--- src/rtl/pll_dri_master_if.sv ---
//------------------------------------------------------------------------------
// Module      : pll_dri_master_if
// Description : Request/response bus from the soft CPU plus the PLL DRI port
//               and lock input, bundled for the DRI master.
// Revision    : 1.0 - initial release
//------------------------------------------------------------------------------
`default_nettype none

interface pll_dri_master_if;
    logic        req_valid;
    logic        req_ready;
    logic        req_write;
    logic [7:0]  req_addr;
    logic [31:0] req_wdata;
    logic        rsp_valid;
    logic        rsp_ready;
    logic [31:0] rsp_rdata;
    logic [1:0]  rsp_err;
    logic [10:0] dri_ctrl;
    logic [32:0] dri_wdata;
    logic [32:0] dri_rdata;
    logic        dri_arst_n;
    logic        lock;

    // DRI master side
    modport master (
        input  req_valid, req_write, req_addr, req_wdata, rsp_ready, dri_rdata, lock,
        output req_ready, rsp_valid, rsp_rdata, rsp_err, dri_ctrl, dri_wdata, dri_arst_n
    );

    // CPU bus / PLL side
    modport slave (
        output req_valid, req_write, req_addr, req_wdata, rsp_ready, dri_rdata, lock,
        input  req_ready, rsp_valid, rsp_rdata, rsp_err, dri_ctrl, dri_wdata, dri_arst_n
    );
endinterface

`default_nettype wire

--- src/rtl/pll_dri_master.sv ---
//------------------------------------------------------------------------------
// Module      : pll_dri_master
// Description : Fabric-side initiator for the PLL Dynamic Reconfiguration
//               Interface. One framed DRI transaction per CPU request, done
//               timeout, optional wait for PLL re-lock after writes.
// Revision    : 1.0 - initial release
//------------------------------------------------------------------------------
`default_nettype none

module pll_dri_master #(
    parameter int TIMEOUT    = 256,   // 2..65535
    parameter bit WAIT_LOCK  = 1'b1,
    parameter int LOCK_BLANK = 32     // >= 1
) (
    input  wire logic         clk,
    input  wire logic         rst_n,
    pll_dri_master_if.master  bus
);

    // One extra counter bit so LOCK_BLANK+TIMEOUT-1 fits in the lock wait.
    localparam int CNT_W = 17;
    localparam logic [CNT_W-1:0] c_wait_last  = CNT_W'(TIMEOUT - 1);
    localparam logic [CNT_W-1:0] c_blank      = CNT_W'(LOCK_BLANK);
    localparam logic [CNT_W-1:0] c_lock_last  = CNT_W'(LOCK_BLANK + TIMEOUT - 1);

    typedef enum logic [2:0] {
        S_IDLE  = 3'd0,
        S_ISSUE = 3'd1,
        S_WAIT  = 3'd2,
        S_LOCKW = 3'd3,
        S_RESP  = 3'd4
    } state_t;

    state_t             r_state;
    logic [1:0]         r_arst_sync;
    logic [1:0]         r_lock_sync;
    logic               r_req_ready;
    logic               r_rsp_valid;
    logic [31:0]        r_rsp_rdata;
    logic [1:0]         r_rsp_err;
    logic               r_strobe;
    logic               r_write;
    logic [7:0]         r_addr;
    logic [31:0]        r_wdata;
    logic [CNT_W-1:0]   r_cnt;
    logic               w_done;
    logic               w_lock;

    assign w_done = bus.dri_rdata[32];
    assign w_lock = r_lock_sync[1];

    // DRI reset: asserts with rst_n, releases on the second clk edge after it.
    always_ff @(posedge clk or negedge rst_n) begin
        if (!rst_n) r_arst_sync <= 2'b00;
        else        r_arst_sync <= {r_arst_sync[0], 1'b1};
    end

    // Bring the asynchronous PLL lock into the clk domain.
    always_ff @(posedge clk or negedge rst_n) begin
        if (!rst_n) r_lock_sync <= 2'b00;
        else        r_lock_sync <= {r_lock_sync[0], bus.lock};
    end

    // Transaction sequencer with all bus and DRI outputs registered.
    always_ff @(posedge clk or negedge rst_n) begin
        if (!rst_n) begin
            r_state     <= S_IDLE;
            r_req_ready <= 1'b0;
            r_rsp_valid <= 1'b0;
            r_rsp_rdata <= 32'd0;
            r_rsp_err   <= 2'd0;
            r_strobe    <= 1'b0;
            r_write     <= 1'b0;
            r_addr      <= 8'd0;
            r_wdata     <= 32'd0;
            r_cnt       <= '0;
        end else begin
            case (r_state)
                S_IDLE: begin
                    // Ready tracks the DRI reset release so it rises with it.
                    r_req_ready <= r_arst_sync[0];
                    if (bus.req_valid && r_req_ready) begin
                        r_write     <= bus.req_write;
                        r_addr      <= bus.req_addr;
                        r_wdata     <= bus.req_wdata;
                        r_strobe    <= 1'b1;
                        r_req_ready <= 1'b0;
                        r_state     <= S_ISSUE;
                    end
                end
                S_ISSUE: begin
                    r_strobe <= 1'b0;
                    r_cnt    <= '0;
                    r_state  <= S_WAIT;
                end
                S_WAIT: begin
                    r_cnt <= r_cnt + CNT_W'(1);
                    // Done takes priority over a coincident timeout.
                    if (w_done) begin
                        if (!r_write) begin
                            r_rsp_rdata <= bus.dri_rdata[31:0];
                            r_rsp_err   <= 2'd0;
                            r_rsp_valid <= 1'b1;
                            r_state     <= S_RESP;
                        end else if (WAIT_LOCK) begin
                            r_cnt   <= '0;
                            r_state <= S_LOCKW;
                        end else begin
                            r_rsp_rdata <= 32'd0;
                            r_rsp_err   <= 2'd0;
                            r_rsp_valid <= 1'b1;
                            r_state     <= S_RESP;
                        end
                    end else if (r_cnt == c_wait_last) begin
                        r_rsp_rdata <= 32'd0;
                        r_rsp_err   <= 2'd1;
                        r_rsp_valid <= 1'b1;
                        r_state     <= S_RESP;
                    end
                end
                S_LOCKW: begin
                    r_cnt <= r_cnt + CNT_W'(1);
                    // Lock is blanked right after the write while the PLL drops it.
                    if ((r_cnt >= c_blank) && w_lock) begin
                        r_rsp_rdata <= 32'd0;
                        r_rsp_err   <= 2'd0;
                        r_rsp_valid <= 1'b1;
                        r_state     <= S_RESP;
                    end else if (r_cnt == c_lock_last) begin
                        r_rsp_rdata <= 32'd0;
                        r_rsp_err   <= 2'd2;
                        r_rsp_valid <= 1'b1;
                        r_state     <= S_RESP;
                    end
                end
                S_RESP: begin
                    if (bus.rsp_ready) begin
                        r_rsp_valid <= 1'b0;
                        r_rsp_rdata <= 32'd0;
                        r_rsp_err   <= 2'd0;
                        r_req_ready <= r_arst_sync[0];
                        r_state     <= S_IDLE;
                    end
                end
                default: begin
                    r_state <= S_IDLE;
                end
            endcase
        end
    end

    assign bus.req_ready  = r_req_ready;
    assign bus.rsp_valid  = r_rsp_valid;
    assign bus.rsp_rdata  = r_rsp_rdata;
    assign bus.rsp_err    = r_rsp_err;
    assign bus.dri_ctrl   = {r_strobe, r_write, r_addr, 1'b0};
    assign bus.dri_wdata  = {1'b0, r_wdata};
    assign bus.dri_arst_n = r_arst_sync[1];

endmodule

`default_nettype wire
--- src/flat_wrapper.sv ---
// flat-port wrapper written by rule: the top's interface ports become plain ports
module pll_dri_master_flat 
#(
    parameter int TIMEOUT    = 256,              
    parameter bit WAIT_LOCK  = 1'b1,
    parameter int LOCK_BLANK = 32            
)
  (clk, rst_n, bus_req_valid, bus_req_write, bus_req_addr, bus_req_wdata, bus_rsp_ready, bus_dri_rdata, bus_lock, bus_req_ready, bus_rsp_valid, bus_rsp_rdata, bus_rsp_err, bus_dri_ctrl, bus_dri_wdata, bus_dri_arst_n);
  pll_dri_master_if bus_i ();
  input  wire logic clk;
  input  wire logic rst_n;
  input wire logic [$bits(bus_i.req_valid)-1:0] bus_req_valid;
  input wire logic [$bits(bus_i.req_write)-1:0] bus_req_write;
  input wire logic [$bits(bus_i.req_addr)-1:0] bus_req_addr;
  input wire logic [$bits(bus_i.req_wdata)-1:0] bus_req_wdata;
  input wire logic [$bits(bus_i.rsp_ready)-1:0] bus_rsp_ready;
  input wire logic [$bits(bus_i.dri_rdata)-1:0] bus_dri_rdata;
  input wire logic [$bits(bus_i.lock)-1:0] bus_lock;
  output wire logic [$bits(bus_i.req_ready)-1:0] bus_req_ready;
  output wire logic [$bits(bus_i.rsp_valid)-1:0] bus_rsp_valid;
  output wire logic [$bits(bus_i.rsp_rdata)-1:0] bus_rsp_rdata;
  output wire logic [$bits(bus_i.rsp_err)-1:0] bus_rsp_err;
  output wire logic [$bits(bus_i.dri_ctrl)-1:0] bus_dri_ctrl;
  output wire logic [$bits(bus_i.dri_wdata)-1:0] bus_dri_wdata;
  output wire logic [$bits(bus_i.dri_arst_n)-1:0] bus_dri_arst_n;
  assign bus_i.req_valid = bus_req_valid;
  assign bus_i.req_write = bus_req_write;
  assign bus_i.req_addr = bus_req_addr;
  assign bus_i.req_wdata = bus_req_wdata;
  assign bus_i.rsp_ready = bus_rsp_ready;
  assign bus_i.dri_rdata = bus_dri_rdata;
  assign bus_i.lock = bus_lock;
  assign bus_req_ready = bus_i.req_ready;
  assign bus_rsp_valid = bus_i.rsp_valid;
  assign bus_rsp_rdata = bus_i.rsp_rdata;
  assign bus_rsp_err = bus_i.rsp_err;
  assign bus_dri_ctrl = bus_i.dri_ctrl;
  assign bus_dri_wdata = bus_i.dri_wdata;
  assign bus_dri_arst_n = bus_i.dri_arst_n;
  pll_dri_master #(.TIMEOUT(TIMEOUT), .WAIT_LOCK(WAIT_LOCK), .LOCK_BLANK(LOCK_BLANK)) u_core (.clk(clk), .rst_n(rst_n), .bus(bus_i));
endmodule
--- config.mk ---
export PLATFORM = ihp-sg13g2
export DESIGN_NAME = pll_dri_master_flat
export DESIGN_NICKNAME = d
export VERILOG_FILES = /design/src/rtl/pll_dri_master_if.sv /design/src/rtl/pll_dri_master.sv /design/src/flat_wrapper.sv
export SDC_FILE = /design/constraint.sdc
export NUM_CORES = 1
export LEC_CHECK = 0
export BUFFER_PORTS_ARGS = -buffer_cell sg13g2_buf_2
export CORE_ASPECT_RATIO = 1.25
export CORE_UTILIZATION = 46
export DETAILED_ROUTE_END_ITERATION = 8
export PLACE_DENSITY = 0.76
export REMOVE_ABC_BUFFERS = 1
export SYNTH_ARGS = -nofsm -noshare
export SYNTH_HDL_FRONTEND = slang
export SYNTH_SLANG_ARGS = --single-unit
--- constraint.sdc ---
create_clock -name clk -period 1.6 [get_ports clk]
set_input_delay 0.32 -clock clk [delete_from_list [all_inputs] [get_ports clk]]
set_output_delay 0.32 -clock clk [all_outputs]
set_load 0.005 [all_outputs]
## Word level (Yosys, flattened, before mapping)

Cells that the tools add are included.

- Bits in registers: 102
- Output and inout port bits: 81
- Logic and storage cells: 74

- Add/subtract/negate cells: 1
- $lt $le $gt $ge: 1
- Eq/ne operators: 11
- Mux-type cells: 37
- Reductions and logical operators: 12

Operators with widths:

| cell | number |
|---|---|
| 32-bit two-way mux | 6 |
| 32-bit one-hot mux with 3 select lines | 1 |
| 17-bit one-hot mux with 3 select lines | 1 |
| 17-bit two-way mux | 2 |
| 3-bit two-way mux | 7 |
| 17-bit by 1-bit adder with 17-bit output (second input constant) | 1 |
| 17-bit by 8-bit equality test with 1-bit output (second input constant) | 1 |
| 17-bit by 9-bit equality test with 1-bit output (second input constant) | 1 |
| 17-bit by 6-bit greater-or-equal comparator with 1-bit output (second input constant) | 1 |
| 3-bit one-hot mux with 5 select lines | 1 |
| 2-bit two-way mux | 6 |
| 1-bit two-way mux | 9 |
| 3-bit by 2-bit equality test with 1-bit output (second input constant) | 2 |
| 2-bit one-hot mux with 3 select lines | 1 |
| 2-bit AND reduction | 3 |
| 3-bit nonzero test | 2 |
| 5-bit AND reduction | 1 |
| 1-bit one-hot mux with 2 select lines | 2 |
| 4-bit AND reduction | 1 |
| 2-bit nonzero test | 2 |
| 3-bit by 1-bit equality test with 1-bit output (second input constant) | 1 |
| 3-bit equality test (second input constant) | 1 |
| 3-bit logical NOT | 1 |
| 3-bit by 1-bit != test with 1-bit output (second input constant) | 1 |
| 6 further kinds | 7 |

## Longest topological paths before layout

Gate-level depths: netlist of the first run.

- Depth in word-level cells: 4
- Mapped depth: 7

## Least setup slack after synthesis of the first run

No wires, ideal clock.

- Path type: register to register
- Start: register u_core.r_cnt[0]
- End: register u_core.r_rsp_err[0] (netlist: u_core.bus.rsp_err[0])
- Data arrival time: 1.439 ns
- Data required time: 1.478 ns
- Path slack: 0.039 ns
- Stages on the path, launching flop included: 7
- Path buffers: 1
- Cells stage by stage: dfrbpq_1 -> nand4_1 -> nor3_2 -> a221oi_1 -> nor4_2 -> buf_8 -> mux2_1

- Cells in the longest elaborated chain, start to end: 4
- Elaborated cells between the ends (all ways): 9
- Those cells by class: order compare (1); eq/ne (4); mux (2); reduce/logical (2)

Ends and longest elaborated chain:

| element | line | text |
|---|---|---|
| start: declaration | pll_dri_master.sv:45 | `logic [CNT_W-1:0] r_cnt;` |
| start signal: assignment | pll_dri_master.sv:97 | `r_cnt <= r_cnt + CNT_W'(1);` |
| start signal: assignment | pll_dri_master.sv:122 | `r_cnt <= r_cnt + CNT_W'(1);` |
| 17-bit by 6-bit greater-or-equal comparator with 1-bit output | pll_dri_master.sv:124 | `if ((r_cnt >= c_blank) && w_lock) begin` |
| 1-bit logical AND | pll_dri_master.sv:124 |  |
| 3-bit by 1-bit != test with 1-bit output (no line) or 2-bit two-way mux (tied branches) | n/a |  |
| 5-bit AND reduction (no line) or 2-bit one-hot mux with 3 select lines (tied branches) | n/a |  |
| end signal: assignment | pll_dri_master.sv:126 | `r_rsp_err <= 2'd0;` |
| end signal: assignment | pll_dri_master.sv:131 | `r_rsp_err <= 2'd2;` |
| end signal: assignment | pll_dri_master.sv:140 | `r_rsp_err <= 2'd0;` |
| end: declaration | pll_dri_master.sv:40 | `logic [1:0] r_rsp_err;` |

Parallel ways exist; a longest one is shown, timed or not.
A chain may end at the register's enable or synchronous reset.

## Worst setup path after layout of the first run

- Start: register u_core.r_cnt[0]
- End: register u_core.r_rsp_rdata[31] (netlist: u_core.bus.rsp_rdata[31])

- Cells in the longest elaborated chain, start to end: 4
- Elaborated cells between the ends (all ways): 9
- Those cells by class: order compare (1); eq/ne (4); mux (2); reduce/logical (2)

Ends and longest elaborated chain:

| element | line | text |
|---|---|---|
| 17-bit by 6-bit greater-or-equal comparator with 1-bit output | pll_dri_master.sv:124 |  |
| 1-bit logical AND | pll_dri_master.sv:124 |  |
| 3-bit by 1-bit != test with 1-bit output (no line) or 32-bit two-way mux (tied branches) | n/a |  |
| 5-bit AND reduction (no line) or 32-bit one-hot mux with 3 select lines (tied branches) | n/a |  |
| end signal: assignment | pll_dri_master.sv:101 | `r_rsp_rdata <= bus.dri_rdata[31:0];` |
| end: declaration | pll_dri_master.sv:39 | `logic [31:0] r_rsp_rdata;` |

Parallel ways exist; a longest one is shown, timed or not.

==> results of run 1 <==
## final cells by class
| cell class | count | area, um2 | share of cell area (%) |
|---|---|---|---|
| flip-flops and latches | 102 | 5000 | 47.2 |
| multi-input cells | 233 | 2900 | 27.4 |
| repair buffers | 203 | 1810 | 17.1 |
| clock buffers | 17 | 749 | 7.08 |
| clock inverters | 10 | 54.4 | 0.514 |
| inverters | 10 | 54.4 | 0.514 |
| tie cells | 3 | 21.8 | 0.206 |
## per-stage QoR
stage | setup WS (ps) | cell area, um2
4_1_cts | 71.6 | 10600
3_5_place_dp | 84.8 | 9750
2_1_floorplan | -1940 | 7950
3_3_place_gp | 86.5 | 9750
5_1_grt | 10.4 | 10600
6_report | 120 | 10600
## kinds of logic (layout without fill, tap and decap cells)
family / count (synthesis) / count (layout) / synth area share (%)
muxes: 74 / 74 / 16.6
DFF: 102 / 102 / 61.4
xor gates and xnor gates: 10 / 10 / 1.78
buffers and inverters: 29 / 240 / 3.06
AOI/OAI and AO/OA: 34 / 34 / 4.01
other: 2 / 3 / 0.178
and+or+nand+nor: 115 / 115 / 13.0
## worst max-delay path: cells and delay by family, from the launching register on
| family | cells | cell delay (ps) |
|---|---|---|
| multiplexers | 1 | 190 |
| buffers and inverters | 3 | 410 |
| AND/OR/NAND/NOR | 4 | 530 |
| flip-flops | 1 | 230 |
## power by group through the flow
stage                     Sequential (mW)  Combinational (mW)  Clock (mW)
final                                5.09                2.48        2.24
after global routing                 5.18                2.68        2.37
after CTS                            5.10                2.51        2.27
after detailed placement             5.12                2.51           0
after global placement               5.10                2.43           0
after floorplan                      5.06                1.50           0
## sequential cells by signal, summed over array words and instances, names as in the netlist
name / cells
u_core.r_cnt: 17
u_core.r_wdata: 32
u_core.bus.rsp_rdata: 32
u_core.r_write: 1
u_core.bus.rsp_err: 2
u_core.r_addr: 8
u_core.bus.req_ready: 1
u_core.r_arst_sync: 2
u_core.bus.rsp_valid: 1
u_core.r_lock_sync: 2
u_core.r_strobe: 1
u_core.r_state: 3
## worst paths after layout
kind	start	end	slack, ps	depth (start not counted)
max	u_core.r_cnt[0]	u_core.bus.rsp_rdata[31]	120	8
min	bus_lock	u_core.r_lock_sync[0]	110	1
max reg2reg	u_core.r_cnt[0]	u_core.bus.rsp_rdata[31]	120	8
min reg2reg	u_core.r_lock_sync[0]	u_core.r_lock_sync[1]	200	0
max in group asynchronous	rst_n	u_core.bus.rsp_rdata[25]	770	3
min in group asynchronous	rst_n	u_core.bus.rsp_rdata[16]	290	1
## per-layer routing
layer	share of wire [%]	vias up
Metal5	0	-
Metal4	3.1	0
Metal3	36	78
Metal2	60	1462
Metal1	-	1760
## cell usage after synthesis, types with 7 or more instances
library cell	n	area, um2
xor2_1	7	102
nor2_1	19	138
dfrbpq_1	102	5000
nand3_1	8	72.6
nand4_1	7	76.2
mux2_1	71	1290
buf_1	15	109
nand2_1	18	131
and2_1	36	327
a21oi_1	13	118
o21ai_1	16	145
inv_1	10	54.4
## repair_timing
item | CTS | global route
gates resized for setup | 0 | 4
endpoints found under the setup margin | 0 | 30
hold endpoints to repair | 0 | 0
==> impl_metrics.tcl, run 1 <==
set metrics [dict create \
    outcome "finished, violations left" \
    violations "fanout limit" \
    int_power_mw 7.73 \
    clock_net_sink_count 102 \
    endpoint_kind "flop" \
    metal4_wirelength_um 522 \
    layout.core_utilization_pct 62.1 \
    finish.net_count 649 \
    power_frac_seq_pct 51.9 \
    routed_via_density 5.71 \
    post_synth.cell_area_avg_um2 22.2 \
    netlist_area_um2 8140 \
    postRouteWirelength_um 16700 \
    drt_iter0_markers 189 \
    cpMostUsedCell "buf_2" \
    drcViolationCount 0 \
    worst_hold_path_type "in2reg" \
    fraction_of_layout_cells_with_a_size_suffix_above_1_pct 33.9 \
    final_hold_viol_count 0 \
    fraction_of_the_cycle_the_final_worst_path_needs_pct 92.5 \
    place_inst 551 \
    overflow_after_grt 0 \
    synth-seq-cells 102 \
    n_tap_cell 0 \
    final_common_cell "buf_2" \
    vias 3300 \
    cts.htree.levels 4 \
    wl_on_metal2_um 10100 \
    routedWlPerCell_um 29.0 \
    worstPathMaxFanout 8 \
    num_rows 38 \
    antenna-diode-count 0 \
    timing.hold.ws_ps 111 \
    groute.layer.metal2.usage_pct 23.1 \
    io_pins 160 \
    timing_worst_slew_pin_value_ps 308 \
    post-route-min-period_ps 1480 \
    cts-hold-fix-buffers 0 \
    comb_power_share_pct 25.3 \
    fillers 844 \
    clock-skew-final_ps 3.81 \
    criticalPathCategory "reg2reg" \
    cts_buffer_depth 2 \
    fp.dieH_um 184 \
    worst_setup_hold_path_clk_slew_ps 30 \
    layout_common_cells "166 x buf_2, 102 x dfrbpq_1, 71 x mux2_1" \
    crit_path_cell_trace "nand4_1 > buf_2 > nor2_1 > nor2_2 > nor4_2 > buf_8 > buf_2 > mux2_1" \
    post-cts-setup-buffer-count 0 \
    metal3RoutedLength_um 6100 \
    grt_first_pass_wirelength_um 25200 \
    clkLatencyLatePin_ps 300 \
    cts_tree "built" \
    synth-main-ff-cell "dfrbpq_1" \
    maximum_number_of_pins_on_one_net_before_global_route_repair 17 \
    switchingPower_mw 2.08 \
    power.density_cell_area_nw_per_um2 926 \
    initial_utilization_pct 47.8 \
    startpoint_type "flop" \
    number_of_antenna_violations_at_the_first_check_in_global_routing 0 \
    slowest_stage_cell_cp "dfrbpq_1" \
    design_power_total_mw 9.80 \
    drv.max_cap_violation_count 0 \
    timing.final.max_slew_violations 0 \
    slew_headroom_pct 87.7 \
    clk_root_buffer_cell "buf_8" \
    leakage_nw 482 \
    dp.final_hpwl_um 13600 \
    synth_sequential_area_ratio_pct 61.4 \
    maxClockFrequency_mhz 676 \
    vias_in_the_first_global_route 3482 \
    fin_cells 578 \
    pins_over_their_fanout_limit 1 \
    use_metal4_pct 0 \
    synthesis.instances 366 \
    die-area_um2 28300 \
    critical_path_arrival_ps 1660 \
    numCtsBuffers 17 \
    switching_share_pct 21.2 \
    setup_repair_after_global_routing_missed_its_margin "false" \
    ir_drop_worst_case_vdd_uv 12500 \
    route.antenna.remaining_nets 0 \
    synth_cell_types 32 \
    cpPeakStageDelay_ps 230 \
    grt.total_usage_pct 8.10 \
    groute.layer.metal3.usage_pct 10.8 \
    yosys_warns 1 \
    totalNegativeSetupSlack_ps 0 \
    power.share.clock_pct 22.8 \
    coreArea_um2 17000 \
    die_width_um 154 \
    gr-max-usage-layer "Metal2" \
    required_ps 1780 \
    area.growth.synth_to_final_pct 30.1 \
    final_setup_fails 0 \
    io_buffer_count 157 \
    drt_first_pass_iters 5 \
    place_congestion 0.570 \
]
No activity file was read; power rests on OpenSTA's default activity.
==> run 2, diff against run 1 <==
GPL_TIMING_DRIVEN = 0   (was unset)
==> run 2 against run 1 <==
Clock power about the same. Via count increased by 4.7%. Highest routed layer unchanged. Non-clock buffer count increased by 12. Wire length increased by 2.5%. Largest power group unchanged. Largest cell class unchanged. Combinational power increased by 11%. Fmax decreased by 3.4%. Register-to-register slack got worse by 50 ps. Power increased by 2.8%. Worst setup slack got worse by 52 ps. Sequential share of layout area decreased by 0.84 points. Critical path depth increased by 3. The flow still finishes with violations (fanout limit).
==> impl_metrics.tcl, run 2 (same netlist as run 1, synthesis figures left out) <==
set metrics [dict create \
    outcome "finished, violations left" \
    violations "fanout limit" \
    critPathLaunch "u_core.r_state[1]" \
    n_tap_cell 0 \
    drcViolationCount 0 \
    maxClockFrequency_mhz 653 \
    startpoint_type "flop" \
    totalNegativeSetupSlack_ps 0 \
    worst_hold_path_type "in2reg" \
    final_hold_viol_count 0 \
    clock_net_sink_count 102 \
    antenna-diode-count 0 \
    io_buffer_count 157 \
    hold_path_startpoint "bus_lock" \
    clk_root_buffer_cell "buf_8" \
    clkLatencyLatePin_ps 300 \
    final_common_cell "buf_2" \
    number_of_antenna_violations_at_the_first_check_in_global_routing 0 \
    layout_common_cells "164 x buf_2, 99 x dfrbpq_1, 71 x mux2_1" \
    initial_utilization_pct 47.8 \
    drt_iter0_markers 202 \
    cts_buffer_depth 2 \
    critical_path_arrival_ps 1710 \
    cts.htree.levels 4 \
    finish.net_count 661 \
    crit_path_cell_trace "buf_8 > nor2_1 > buf_4 > a22oi_1 > buf_2 > nor2_2 > nor4_2 > buf_2 > buf_8 > buf_8 > mux2_2" \
    fraction_of_layout_cells_with_a_size_suffix_above_1_pct 34.9 \
    io_pins 160 \
    worstPathMaxFanout 8 \
    grt_first_pass_wirelength_um 25500 \
    vias 3456 \
    die-area_um2 28300 \
    grt.total_usage_pct 8.08 \
    num_rows 38 \
    fp.dieH_um 184 \
    vias_in_the_first_global_route 3581 \
    slowest_stage_cell_cp "dfrbpq_2" \
    fraction_of_the_cycle_the_final_worst_path_needs_pct 95.7 \
    post-route-min-period_ps 1530 \
    place_congestion 0.574 \
    routed_via_density 5.86 \
    slew_headroom_pct 86.0 \
    crit_family "buffers and inverters" \
    numCtsBuffers 17 \
    final_setup_fails 0 \
    cts_tree "built" \
    timing.hold.ws_ps 120 \
    timing.final.ws_setup_ps 68.1 \
    pins_over_their_fanout_limit 1 \
    dpl_worst_slack_ps -569 \
    criticalPathCategory "reg2reg" \
    timing.final.max_slew_violations 0 \
    rr_startpoint "u_core.r_state[1]" \
    drv.max_cap_violation_count 0 \
    postRouteWirelength_um 17200 \
    worst-path-buf-inv 6 \
    drt_first_pass_iters 4 \
    coreArea_um2 17000 \
    leakage_nw 481 \
    clock-skew-final_ps 8.17 \
    area.growth.synth_to_final_pct 32.6 \
    ir_drop_worst_case_vdd_uv 11900 \
    power.density_cell_area_nw_per_um2 934 \
    cts-hold-fix-buffers 0 \
    overflow_after_grt 0 \
    routedWlPerCell_um 29.1 \
    required_ps 1780 \
    route.antenna.remaining_nets 0 \
    maximum_number_of_pins_on_one_net_before_global_route_repair 17 \
    endpoint_kind "flop" \
    timing_worst_slew_pin_value_ps 351 \
    dp.final_hpwl_um 13300 \
    cpMostUsedCell "buf_8" \
    cpPeakStageDelay_ps 210 \
    die_width_um 154 \
    worst_setup_hold_path_clk_slew_ps 30 \
]
-- run 2: changes by cell type in the layout (fill, tap and decap cells not counted), sizes merged --
cell,previous run,this run
buf,220,232
-- run 2: repair_timing --
item | in CTS | in global routing
pin swaps | 4 | 6
setup buffers | 8 | 11
setup endpoints to repair | 33 | 35
gates resized for setup | 22 | 7
endpoints found under the hold margin | 0 | 0
-- run 2: path summary, 6_finish.rpt --
kind                                      endpoint  slack, ps  cells after the start
hold / removal               u_core.r_lock_sync[0]        120                      1
max in group asynchronous         u_core.r_addr[4]        650                      4
min in group asynchronous        u_core.r_wdata[8]        390                      2
setup reg to reg           u_core.bus.rsp_rdata[0]         70                     11
hold reg to reg              u_core.r_lock_sync[1]        200                      0
setup / recovery           u_core.bus.rsp_rdata[0]         70                     11
-- run 2: final cells by class --
type,count,area [um2]
clock buffers,17,749
clock inverters,10,54.4
fillers,796,6240
inverters,10,54.4
multi-input cells,233,2910
flip-flops and latches,102,5000
tie cells,3,21.8
repair buffers,215,1990
-- run 2: stage by stage --
step / util, % / cell area, um2 / power [mW] / std cells
5_1_grt: 63.3 / 10800 / 10.5 / 590
6_report: 63.3 / 10800 / 10.1 / 590
3_5_place_dp: 56.7 / 9660 / 7.54 / 545
4_1_cts: 62.4 / 10600 / 9.94 / 579
2_1_floorplan: - / 7950 / 6.56 / 348
3_3_place_gp: 55.0 / 9370 / 7.65 / 505
-- run 2: power by group --
| group | internal (mW) | total, mW | switching, mW |
|---|---|---|---|
| clock network | 1.51 | 2.25 | 0.733 |
| logic | 1.67 | 2.75 | 1.08 |
| registers | 4.74 | 5.08 | 0.336 |
| total | 7.92 | 10.1 | 2.15 |
-- run 2: per-layer routing --
metal / vias up / wire [um] / global-route usage (%) / part of all wire (%)
Metal1: 1787 / - / - / -
Metal2: 1599 / 10400 / 22.8 / 61
Metal3: 70 / 6440 / 10.9 / 38
Metal4: 0 / 307 / 0.0484 / 1.8
Metal5: - / 0 / 0 / 0
